==> src/rtl/sorted_insert_pkg.sv <==
// sorted_mem_pkg: shared types and defaults for the sorted_insert block.
//   - state_t    : insertion FSM states (S_PRE only with SORTED_INSERT_DUP_REJECT_EN)
//   - DEFAULT_*  : default RAM geometry
//   - state_busy : decodes which states own the RAM address port
package sorted_mem_pkg;

  localparam int unsigned DEFAULT_DEPTH = 32'd32;
  localparam int unsigned DEFAULT_WIDTH = 32'd8;

`ifdef SORTED_INSERT_DUP_REJECT_EN
  typedef enum logic [2:0] {
    S_IDLE = 3'd0,
    S_RD   = 3'd1,
    S_CMP  = 3'd2,
    S_PUT  = 3'd3,
    S_DONE = 3'd4,
    S_PRE  = 3'd5
  } state_t;
`else
  typedef enum logic [2:0] {
    S_IDLE = 3'd0,
    S_RD   = 3'd1,
    S_CMP  = 3'd2,
    S_PUT  = 3'd3,
    S_DONE = 3'd4
  } state_t;
`endif

  // High while the FSM, not the external reader, drives the RAM address.
  function automatic logic state_busy(input state_t s);
    logic b;
    case (s)
      S_RD, S_CMP, S_PUT: b = 1'b1;
`ifdef SORTED_INSERT_DUP_REJECT_EN
      S_PRE:              b = 1'b1;
`endif
      default:            b = 1'b0;
    endcase
    return b;
  endfunction

endpackage

==> src/rtl/sorted_insert_if.sv <==
// sorted_insert_if: request/status/read-port bundle of sorted_insert.
//   master (producer / search block): drives A, start, rd_addr
//   slave  (sorted_insert)          : drives rd_data, loc, count, busy, done, rejected
interface sorted_insert_if #(
  parameter int WIDTH = 8,
  parameter int AW    = 5
);
  logic [WIDTH-1:0] A;
  logic             start;
  logic [AW-1:0]    rd_addr;
  logic [WIDTH-1:0] rd_data;
  logic [AW-1:0]    loc;
  logic [AW:0]      count;
  logic             busy;
  logic             done;
  logic             rejected;

  modport master (
    output A, start, rd_addr,
    input  rd_data, loc, count, busy, done, rejected
  );

  modport slave (
    input  A, start, rd_addr,
    output rd_data, loc, count, busy, done, rejected
  );
endinterface

==> src/rtl/sorted_insert_ram.sv <==
// sorted_ram: DEPTH x WIDTH single-port RAM, synchronous write, registered read.
//   i_addr  : shared read/write address
//   i_we    : write enable (write i_wdata to mem[i_addr])
//   i_wdata : write data
//   o_rdata : mem[i_addr] one clock after the address (old data on a write cycle)
// Contents are not reset; the owner tracks which entries are valid.
module sorted_ram #(
  parameter  int DEPTH = 32,
  parameter  int WIDTH = 8,
  localparam int AW    = $clog2(DEPTH)
) (
  input  logic             clk,
  input  logic [AW-1:0]    i_addr,
  input  logic             i_we,
  input  logic [WIDTH-1:0] i_wdata,
  output logic [WIDTH-1:0] o_rdata
);

  logic [WIDTH-1:0] r_mem [DEPTH];

  // Storage array write and registered read.
  always_ff @(posedge clk) begin
    if (i_we) begin
      r_mem[i_addr] <= i_wdata;
    end
    o_rdata <= r_mem[i_addr];
  end

endmodule

==> src/rtl/sorted_insert.sv <==
// sorted_insert: keeps a DEPTH x WIDTH RAM in unsigned ascending order.
// Each accepted start scans down from the top valid entry, shifting larger
// entries up one slot, then writes A into the gap. While idle, the RAM read
// port is handed to the external reader through rd_addr/rd_data.
// Ports:
//   clk   : rising-edge clock
//   reset : asynchronous active-low reset
//   bus   : sorted_insert_if.slave (A, start, rd_addr in; rd_data, loc,
//           count, busy, done, rejected out)
// Build option: SORTED_INSERT_DUP_REJECT_EN makes an insert of a value already
// present finish with rejected=1 and loc at the existing copy, leaving RAM
// untouched (a read-only pre-scan runs before any shifting).
module sorted_insert
  import sorted_mem_pkg::*;
#(
  parameter  int DEPTH = DEFAULT_DEPTH,
  parameter  int WIDTH = DEFAULT_WIDTH,
  localparam int AW    = $clog2(DEPTH)
) (
  input  logic          clk,
  input  logic          reset,
  sorted_insert_if.slave bus
);

  state_t           r_state,  w_state_nxt;
  logic [WIDTH-1:0] r_a_q,    w_a_nxt;
  logic [AW-1:0]    r_idx,    w_idx_nxt;
  logic [AW-1:0]    r_loc,    w_loc_nxt;
  logic [AW:0]      r_count,  w_count_nxt;
  logic             r_rej,    w_rej_nxt;
  logic             r_busy,   r_done;
`ifdef SORTED_INSERT_DUP_REJECT_EN
  logic             r_pre,    w_pre_nxt;
`endif

  logic             w_we;
  logic [AW-1:0]    w_waddr;
  logic [WIDTH-1:0] w_wdata;
  logic [AW-1:0]    w_addr;
  logic [WIDTH-1:0] w_q;

  // Idle: the external reader owns the address; busy: write address or scan index.
  assign w_addr = (!r_busy) ? bus.rd_addr : (w_we ? w_waddr : r_idx);

  sorted_ram #(
    .DEPTH (DEPTH),
    .WIDTH (WIDTH)
  ) u_ram (
    .clk     (clk),
    .i_addr  (w_addr),
    .i_we    (w_we),
    .i_wdata (w_wdata),
    .o_rdata (w_q)
  );

  assign bus.rd_data  = w_q;
  assign bus.loc      = r_loc;
  assign bus.count    = r_count;
  assign bus.busy     = r_busy;
  assign bus.done     = r_done;
  assign bus.rejected = r_rej;

  // Next-state, datapath update and RAM write control.
  always_comb begin
    w_state_nxt = r_state;
    w_a_nxt     = r_a_q;
    w_idx_nxt   = r_idx;
    w_loc_nxt   = r_loc;
    w_count_nxt = r_count;
    w_rej_nxt   = r_rej;
    w_we        = 1'b0;
    w_waddr     = r_idx;
    w_wdata     = r_a_q;
`ifdef SORTED_INSERT_DUP_REJECT_EN
    w_pre_nxt   = r_pre;
`endif
    case (r_state)
      S_IDLE: begin
        if (bus.start) begin
          w_a_nxt   = bus.A;
          w_rej_nxt = 1'b0;
          if (r_count == (AW+1)'(DEPTH)) begin
            w_rej_nxt   = 1'b1;
            w_state_nxt = S_DONE;
          end else if (r_count == (AW+1)'(0)) begin
            w_loc_nxt   = AW'(0);
            w_state_nxt = S_PUT;
          end else begin
            w_idx_nxt   = AW'(r_count - (AW+1)'(1));
`ifdef SORTED_INSERT_DUP_REJECT_EN
            w_pre_nxt   = 1'b1;
            w_state_nxt = S_PRE;
`else
            w_state_nxt = S_RD;
`endif
          end
        end else begin
          w_state_nxt = S_IDLE;
        end
      end
      S_RD: begin
        w_state_nxt = S_CMP;
      end
`ifdef SORTED_INSERT_DUP_REJECT_EN
      S_PRE: begin
        w_state_nxt = S_CMP;
      end
`endif
      S_CMP: begin
`ifdef SORTED_INSERT_DUP_REJECT_EN
        // Pre-scan: read-only pass; stops at the first entry not above a_q.
        if (r_pre) begin
          if (w_q == r_a_q) begin
            w_rej_nxt   = 1'b1;
            w_loc_nxt   = r_idx;
            w_pre_nxt   = 1'b0;
            w_state_nxt = S_DONE;
          end else if ((w_q < r_a_q) || (r_idx == AW'(0))) begin
            w_idx_nxt   = AW'(r_count - (AW+1)'(1));
            w_pre_nxt   = 1'b0;
            w_state_nxt = S_RD;
          end else begin
            w_idx_nxt   = r_idx - AW'(1);
            w_state_nxt = S_PRE;
          end
        end else
`endif
        begin
          if (w_q > r_a_q) begin
            // idx <= count-1 <= DEPTH-2 here, so idx+1 stays in range.
            w_we    = 1'b1;
            w_waddr = r_idx + AW'(1);
            w_wdata = w_q;
            if (r_idx == AW'(0)) begin
              w_loc_nxt   = AW'(0);
              w_state_nxt = S_PUT;
            end else begin
              w_idx_nxt   = r_idx - AW'(1);
              w_state_nxt = S_RD;
            end
          end else begin
            // Equal values stop here too: duplicates land after existing equals.
            w_loc_nxt   = r_idx + AW'(1);
            w_state_nxt = S_PUT;
          end
        end
      end
      S_PUT: begin
        w_we        = 1'b1;
        w_waddr     = r_loc;
        w_wdata     = r_a_q;
        w_count_nxt = r_count + (AW+1)'(1);
        w_state_nxt = S_DONE;
      end
      S_DONE: begin
        // start is level-held; wait for its release so one request = one insert.
        if (!bus.start) begin
          w_state_nxt = S_IDLE;
        end else begin
          w_state_nxt = S_DONE;
        end
      end
      default: begin
        w_state_nxt = S_IDLE;
      end
    endcase
  end

  // State, datapath and status registers; busy/done registered from next state.
  always_ff @(posedge clk or negedge reset) begin
    if (!reset) begin
      r_state <= S_IDLE;
      r_a_q   <= '0;
      r_idx   <= '0;
      r_loc   <= '0;
      r_count <= '0;
      r_rej   <= 1'b0;
      r_busy  <= 1'b0;
      r_done  <= 1'b0;
`ifdef SORTED_INSERT_DUP_REJECT_EN
      r_pre   <= 1'b0;
`endif
    end else begin
      r_state <= w_state_nxt;
      r_a_q   <= w_a_nxt;
      r_idx   <= w_idx_nxt;
      r_loc   <= w_loc_nxt;
      r_count <= w_count_nxt;
      r_rej   <= w_rej_nxt;
      r_busy  <= state_busy(w_state_nxt);
      r_done  <= (w_state_nxt == S_DONE);
`ifdef SORTED_INSERT_DUP_REJECT_EN
      r_pre   <= w_pre_nxt;
`endif
    end
  end

endmodule

==> src/flat_wrapper.sv <==
// flat-port wrapper written by rule: the top's interface ports become plain ports
module sorted_insert_flat import sorted_mem_pkg::*;
#(
  parameter  int DEPTH = DEFAULT_DEPTH,
  parameter  int WIDTH = DEFAULT_WIDTH,
  localparam int AW    = $clog2(DEPTH)
)
  (clk, reset, bus_A, bus_start, bus_rd_addr, bus_rd_data, bus_loc, bus_count, bus_busy, bus_done, bus_rejected);
  sorted_insert_if #(.WIDTH(WIDTH), .AW(5)) bus_i ();
  input  logic clk;
  input  logic reset;
  input wire logic [$bits(bus_i.A)-1:0] bus_A;
  input wire logic [$bits(bus_i.start)-1:0] bus_start;
  input wire logic [$bits(bus_i.rd_addr)-1:0] bus_rd_addr;
  output wire logic [$bits(bus_i.rd_data)-1:0] bus_rd_data;
  output wire logic [$bits(bus_i.loc)-1:0] bus_loc;
  output wire logic [$bits(bus_i.count)-1:0] bus_count;
  output wire logic [$bits(bus_i.busy)-1:0] bus_busy;
  output wire logic [$bits(bus_i.done)-1:0] bus_done;
  output wire logic [$bits(bus_i.rejected)-1:0] bus_rejected;
  assign bus_i.A = bus_A;
  assign bus_i.start = bus_start;
  assign bus_i.rd_addr = bus_rd_addr;
  assign bus_rd_data = bus_i.rd_data;
  assign bus_loc = bus_i.loc;
  assign bus_count = bus_i.count;
  assign bus_busy = bus_i.busy;
  assign bus_done = bus_i.done;
  assign bus_rejected = bus_i.rejected;
  sorted_insert #(.DEPTH(DEPTH), .WIDTH(WIDTH)) u_core (.clk(clk), .reset(reset), .bus(bus_i));
endmodule
==> config.mk <==
export PLATFORM = ihp-sg13g2
export DESIGN_NAME = sorted_insert_flat
export DESIGN_NICKNAME = d
export VERILOG_FILES = /design/src/rtl/sorted_insert_pkg.sv /design/src/rtl/sorted_insert_if.sv /design/src/rtl/sorted_insert_ram.sv /design/src/rtl/sorted_insert.sv /design/src/flat_wrapper.sv
export SDC_FILE = /design/constraint.sdc
export NUM_CORES = 1
export LEC_CHECK = 0
export ABC_AREA = 1
export BUFFER_PORTS_ARGS = -buffer_cell sg13g2_buf_2
export CELL_PAD_IN_SITES_DETAIL_PLACEMENT = 0
export CELL_PAD_IN_SITES_GLOBAL_PLACEMENT = 2
export CORE_MARGIN = 20
export CORE_UTILIZATION = 40
export CTS_BUF_LIST = sg13g2_buf_16
export DETAILED_ROUTE_END_ITERATION = 10
export PLACE_DENSITY = 0.79
export SYNTH_ARGS = -nofsm -noshare
export SYNTH_HDL_FRONTEND = slang
export SYNTH_SLANG_ARGS = --single-unit
==> constraint.sdc <==
create_clock -name clk -period 3.93 [get_ports clk]
set_input_delay 0.786 -clock clk [delete_from_list [all_inputs] [get_ports clk]]
set_output_delay 0.786 -clock clk [all_outputs]
set_load 0.01 [all_outputs]
==> results of run 1 <==
-- worst max-delay path by stage --
stage                                        from                       end
after detailed placement  u_core.u_ram.o_rdata[3]   u_core.u_ram.o_rdata[1]
after global placement    u_core.u_ram.o_rdata[3]   u_core.u_ram.o_rdata[1]
after floorplan                    bus_rd_addr[0]  u_core.u_ram.r_mem[2][7]
after CTS                 u_core.u_ram.o_rdata[3]   u_core.u_ram.o_rdata[1]
after global routing      u_core.u_ram.o_rdata[3]   u_core.u_ram.o_rdata[1]
final                     u_core.u_ram.o_rdata[3]   u_core.u_ram.o_rdata[2]
-- power breakdown --
group	internal (µW)	total [µW]	switching (µW)
sequential	5650	6050	400
combinational	1240	3600	2370
clock	1820	2750	930
-- stage by stage --
stage	hold slack (ns)	cell area (µm²)	setup slack, ns	cells	utilization
after floorplan	0.265	29300	2.11	2054	-
after global placement	0.275	29200	0.922	2145	0.435
after detailed placement	0.279	29200	0.780	2145	0.435
after CTS	0.287	31500	0.780	2195	0.469
after global routing	0.296	31500	0.488	2195	0.469
final	0.283	31500	0.787	2195	0.469
-- sequential cells by signal (all words and copies together), names as in the netlist --
signal,count
u_core.u_ram.r_mem,256
u_core.r_a_q,8
u_core.r_idx,5
u_core.r_state,2
u_core.bus.done,1
u_core.u_ram.o_rdata,8
u_core.bus.loc,5
u_core.bus.rejected,1
u_core.bus.count,6
u_core.bus.busy,1
-- cell usage in the layout (no fill, tap or decap) --
master    Yosys  final
and3_1        1      1
buf_1        42    162
nor3_2        2      2
nand3b_1      1      1
nand3_1       7      7
buf_2        10     42
inv_4         3      4
a221oi_1      1      1
a21oi_2       1      1
dfrbpq_1    293    293
nand4_1       2      2
nand2b_1      5      5
a21oi_1      18     18
a22oi_1       3      3
xnor2_1       7      7
o21ai_1     288    288
and2_1        3      3
mux2_1        2      2
tiehi         1    264
nand2_1     468    468
inv_2         8      8
nor2b_1     215    215
nor3_1       43     43
nor2_2       17     17
nor2_1      164    164
buf_16        0     49
inv_1        69     69
nor2b_2       3      3
nand2_2      49     49
xor2_1        4      4
-- per-layer routing --
metal | track usage | vias to the layer above | part of all wire
Metal1 | - | 6441 | -
Metal2 | 0.189 | 5390 | 0.50
Metal3 | 0.150 | 121 | 0.49
Metal4 | 0 | 2 | 0.014
Metal5 | 0 | - | 0.00022
-- cells by family after synthesis --
logic type	share of synthesized area
and+or+nand+nor	0.288
DFF	0.524
AOI/OAI and AO/OA	0.104
muxes	0.00132
buffers and inverters	0.0770
xor gates and xnor gates	0.00583
other	0.000265
-- final cells by class --
| type | count | share of cell area |
|---|---|---|
| multi-input cells | 1304 | 0.348 |
| repair buffers | 204 | 0.0495 |
| flip-flops and latches | 293 | 0.456 |
| clock buffers | 49 | 0.0706 |
| inverters | 80 | 0.0148 |
| tie cells | 264 | 0.0609 |
| clock inverters | 1 | 0.000346 |
-- worst reg2reg max path, stage delays in order (launching register included) --
cell and delay (ns):
dfrbpq_1 0.26, nand2b_1 0.13, nand2_2 0.05, nor2_2 0.06, nand2_1 0.06, nand2_1 0.05
nand2_2 0.05, nand2_2 0.04, nand3_1 0.27, nor2_1 0.11, nor2_1 0.06, nor2b_1 0.39
nand2_2 0.30, buf_1 0.17, buf_1 0.19, buf_1 0.19, buf_1 0.16, nor2b_1 0.08
nor2_1 0.05, nand2_1 0.08, nand2_1 0.08, nand2_1 0.05, nor2_1 0.09, nand2_1 0.05
==> summary.md, run 1 <==
| Metric | Value |
|---|---|
| Initial DRC Count | 510 |
| R2R Setup Slk | 0.79 ns |
| F_max | 0.318 GHz |
| Ranking of synthesized cells by area | dfrbpq_1, nand2_1, o21ai_1 |
| Slew HR | 0.671 |
| Most numerous cell in the Yosys netlist | nand2_1 |
| Post-route ant nets | 0 |
| Clk Tree Root Cell | buf_16 |
| Vias per Instance | 5.45 |
| Hold Crit Class | flip-flop to flip-flop |
| Final critical-path share of the clock period | 0.800 |
| Worst Hold Depth | 2 |
| Clock Sinks | 293 |
| Sequential-to-total area share from yosys stat | 0.524 |
| Final setup vio count | 0 |
| Yosys top cell area share | 0.524 |
| Area grow syn2layout | 14.8% |
| Top cell family by delay on the critical path | simple AND/OR/NAND/NOR gates |
| Max Root-Sink Buffers | 3 |
| Largest stage delay on the critical path | 0.39 ns |
| Max-slew violations | 0 |
| Leak pwr | 2.35 µW |
| Residual DRC | 0 |
| WHS Endpoint | u_core.u_ram.r_mem[19][3] |
| Die H | 302 µm |
| Vias | 11954 |
| I/O Pins | 38 |
| # fillers | 4131 |
| Starting Density | 0.408 |
| Layout Nets | 2209 |
| Required @ worst endpoint | 4.08 ns |
| RSZ-0062 raised after global routing | false |
| Cell count after synthesis | 1791 |
| CP dominant cell by count | nand2_1 |
| Mapped Area | 0.0274 mm² |
| Reg2reg end | u_core.u_ram.o_rdata[2] |
| TNS Setup | 0 ns |
| Critical path class | flip-flop to flip-flop |
| Total gr overflow | 0 |
| Worst Skew | 0.00682 ns |
| Clk Latency, worst-skew pair | 0.27 ns |
| Share of cells above drive strength 1 | 0.0797 |
| DR WL/cell | 26.4 µm |
| Routed wl Metal3 | 28100 µm |
| DP HPWL | 44300 µm |
| Pwr per Cell Area | 394 mW/mm² |
| Final Critical Period | 3.14 ns |
| Number of library cell types mapped by synthesis | 31 |
| Worst path cell trace | nand2b_1 > nand2_2 > nor2_2 > nand2_1 > nand2_1 > nand2_2 > nand2_2 > nand3_1 > nor2_1 > nor2_1 > nor2b_1 > nand2_2 > buf_1 > buf_1 > buf_1 > buf_1 > nor2b_1 > nor2_1 > nand2_1 > nand2_1 > nand2_1 > nor2_1 > nand2_1 |
| Initial antenna violation count | 0 |
| Row count | 68 |
| Register area | 0.0144 mm² |
| Crit path capture type | flip-flop |
| Worst vdd rail ir drop | 16.7 mV |
| Slowest stage cell, crit path | nor2b_1 |
| GPL Wtd Cong | 0.455 |
| Die Area | 0.0911 mm² |
| Top_reg_cell synth | dfrbpq_1 |
| Post-CTS Setup Inserts | 0 |
| Yosys reg bits | 293 |
| PortBufs | 37 |
| Critical Path AT | 3.29 ns |
| Avg Inst Size Synth | 15.3 µm² |
| Hold_sp | u_core.u_ram.r_mem[19][3] |
| Cell taking the most area after synthesis | dfrbpq_1 |
| Core area | 0.0671 mm² |
| Worst slew pin tran | 0.825 ns |
| Startpoint Class | flip-flop |
| Final hold violation count | 0 |
| GRT Overall Usage | 0.0841 |
| Max Cap Violations | 0 |
| Total CTS buffers | 46 |
| Vias in the first global route | 12603 |
| Worst r2r src | u_core.u_ram.o_rdata[3] |
| TritonCTS clock tree | built |
| Critical path peak fanout | 8 |
| Resized cells post-CTS | 0 |
| First-pass GRT wire length | 87300 µm |
| Crit path buffers/inverters | 4 |
| N_taps | 0 |
| Metal2 Wirelength | 29000 µm |
| Pwr Total | 12400 µW |
| Pin count of the biggest net entering global routing | 9 |
| Diodes inserted | 0 |
| Metal4 WL | 801 µm |
| Yosys warns | 1 |
| Levels on crit path | 23 |
| CTS Hold Bufs | 0 |
| Pins over their fanout limit | 0 |
| Multi-input gate area | 0.0109 mm² |
| Outcome | completed |
| Clk slew on worst S/H paths | 0.02 ns |
| Die X | 302 µm |
| H-Tree Depth | 3 |
| Synth top cells by count | nand2_1, dfrbpq_1, o21ai_1, nor2b_1, nor2_1 |
| Drt pass-1 iters | 4 |
| Final wirelength | 58000 µm |
| Worst r2r path cells | 23 |
Power figures use the tool's default switching activity.
==> run 2, diff against run 1 <==
==> constraint.sdc (replaced) <==
create_clock -name clk -period 3 [get_ports clk]
set_input_delay 0.6 -clock clk [delete_from_list [all_inputs] [get_ports clk]]
set_output_delay 0.6 -clock clk [all_outputs]
set_load 0.01 [all_outputs]
==> run 2 against run 1 <==
Against the previous run: routed wire length shrank 0.73%; count of clock-buffer cells in the layout is the same; hold slack gained 0.00082 ns; critical path type unchanged; sequential cell count is the same; highest routed layer unchanged.
==> summary.md, run 2 (synthesis gave the netlist of run 1 again) <==
| Metric | Value |
|---|---|
| Outcome | completed |
| Multi-input gate area | 0.0109 mm² |
| Critical path peak fanout | 8 |
| PortBufs | 37 |
| Comb power frac | 0.297 |
| Worst path cell trace | nand2b_1 > nand2_2 > nor2_2 > nand2_1 > nand2_1 > nand2_2 > nand2_2 > nand3_1 > buf_2 > nor2b_1 > nor2b_2 > nand2_1 > nand2_2 > nand2_2 > buf_1 > buf_1 > nor2b_1 > nor2_1 > nand2_1 > nand2_1 > nand2_1 > nor2_1 > nand2_1 |
| GPL Wtd Cong | 0.456 |
| Share of cells above drive strength 1 | 0.0870 |
| Final Instance Area | 0.0316 mm² |
| Total CTS buffers | 46 |
| Critical Path AT | 2.71 ns |
| F_max | 0.385 GHz |
| Diodes inserted | 0 |
| Final critical-path share of the clock period | 0.865 |
| Max Cap Violations | 0 |
| RSZ-0062 raised after global routing | false |
| Fin cells | 2207 |
| Starting Density | 0.408 |
| TritonCTS clock tree | built |
| Top cell family by delay on the critical path | simple AND/OR/NAND/NOR gates |
| Largest stage delay on the critical path | 0.23 ns |
| Max-slew violations | 0 |
| Crit path capture type | flip-flop |
| Die Area | 0.0911 mm² |
| N_taps | 0 |
| Slew HR | 0.754 |
| Worst Skew | 0.00761 ns |
| Core area | 0.0671 mm² |
| Worst slew pin tran | 0.617 ns |
| CP dominant cell by count | nand2_1 |
| Internal | 11500 µW |
| Clk slew on worst S/H paths | 0.02 ns |
| Pins over their fanout limit | 0 |
| Initial antenna violation count | 0 |
| Clk Latency, worst-skew pair | 0.27 ns |
| Post-placement cell area | 0.0294 mm² |
| Max reg flops | 256 |
| Max Root-Sink Buffers | 3 |
| Initial DRC Count | 496 |
| Clock Sinks | 293 |
| Slowest stage cell, crit path | nand2_2 |
| Die X | 302 µm |
| I/O Pins | 38 |
| Final wirelength | 57500 µm |
| Worst vdd rail ir drop | 33.2 mV |
| DR WL/cell | 26.1 µm |
| Drt pass-1 iters | 4 |
| Critical path class | flip-flop to flip-flop |
| Area grow syn2layout | 15.3% |
| Pin count of the biggest net entering global routing | 9 |
| Pwr per Cell Area | 518 mW/mm² |
| Inst Count DP | 2156 |
| Register area | 0.0144 mm² |
| Vias per Instance | 5.45 |
| Layout Nets | 2221 |
| Residual DRC | 0 |
| Vias in the first global route | 12436 |
| GRT Overall Usage | 0.0832 |
| Row count | 68 |
| Commonest non-fill, non-tap cell in the layout | nand2_1 |
| Final setup vio count | 0 |
| Commonest non-fill, non-tap cells in the layout | nand2_1, dfrbpq_1, o21ai_1 |
| H-Tree Depth | 3 |
| Required @ worst endpoint | 3.11 ns |
| Final Critical Period | 2.60 ns |
| Resized cells post-CTS | 0 |
| First-pass GRT wire length | 86800 µm |
| Die H | 302 µm |
| # fillers | 4110 |
| Post-CTS Setup Inserts | 0 |
| Startpoint Class | flip-flop |
| Final hold violation count | 0 |
| Sequential power share | 0.483 |
| DP HPWL | 44200 µm |
| Clk pwr share | 0.221 |
| Psw | 4900 µW |
| Largest registers | u_core.u_ram.r_mem: 256 flops, u_core.r_a_q: 8 flops, u_core.u_ram.o_rdata: 8 flops |
| Hold Crit Class | flip-flop to flip-flop |
| Post-route ant nets | 0 |
| Leak pwr | 2.35 µW |
| Total gr overflow | 0 |
| CTS Hold Bufs | 0 |
| Crit path buffers/inverters | 3 |
| Largest register by flop count | u_core.u_ram.r_mem |
| TNS Setup | 0 ns |
| Vias | 12023 |
| Clk Tree Root Cell | buf_16 |
| Switching part of the total | 0.300 |
run 2: cell types whose count changed in the layout (fill, tap and decap cells not counted):
cell   delta
buf_2    +15
buf_1     -5
buf_4     +1
buf_8     +1
run 2: final cells by class:
class	instances	area share
clock buffer	49	0.0703
clock inverter	1	0.000345
inverter	80	0.0148
multi-input combinational	1304	0.346
sequential	293	0.454
tie	264	0.0606
timing repair buffer	216	0.0536
run 2: tightest hold or removal path: cells and delay by family, from the launching register on:
| family | cells | cell delay [ns] |
|---|---|---|
| compound gates | 1 | 0.04 |
| flops | 1 | 0.17 |
| simple gates | 1 | 0.04 |
run 2: worst paths after layout:
check / slack, ns / endpoint / depth (start not counted) / from
min in group asynchronous: 0.56 / u_core.r_idx[2] / 1 / reset
min: 0.28 / u_core.u_ram.r_mem[16][4] / 2 / u_core.u_ram.r_mem[16][4]
min reg2reg: 0.28 / u_core.u_ram.r_mem[16][4] / 2 / u_core.u_ram.r_mem[16][4]
max: 0.40 / u_core.u_ram.o_rdata[7] / 23 / u_core.u_ram.o_rdata[3]
max reg2reg: 0.40 / u_core.u_ram.o_rdata[7] / 23 / u_core.u_ram.o_rdata[3]
max in group asynchronous: 1.98 / u_core.bus.count[5] / 3 / reset
run 2: per-layer routing:
layer,track usage,routed length (µm),vias to the layer above
Metal2,0.193,29300,5412
Metal3,0.144,27200,144
Metal4,0,1100,2
Metal1,-,-,6465
Metal5,0,33,-
run 2: through the flow:
step / setup slack [ns] / total power [µW] / hold WS (ns) / utilization
2_1_floorplan: 1.21 / 11400 / 0.265 / -
3_3_place_gp: 0.259 / 12800 / 0.275 / 0.437
3_5_place_dp: 0.213 / 12900 / 0.279 / 0.437
4_1_cts: 0.183 / 16500 / 0.287 / 0.471
5_1_grt: 0.162 / 17300 / 0.295 / 0.471
6_report: 0.404 / 16400 / 0.283 / 0.471
run 2: power groups by stage:
stage / combinational [µW] / clock [µW] / sequential (µW)
final: 4850 / 3610 / 7890
after floorplan: 3560 / 0 / 7790
after detailed placement: 4910 / 0 / 7940
after global routing: 5470 / 3780 / 8000
after CTS: 4930 / 3640 / 7900
after global placement: 4900 / 0 / 7910
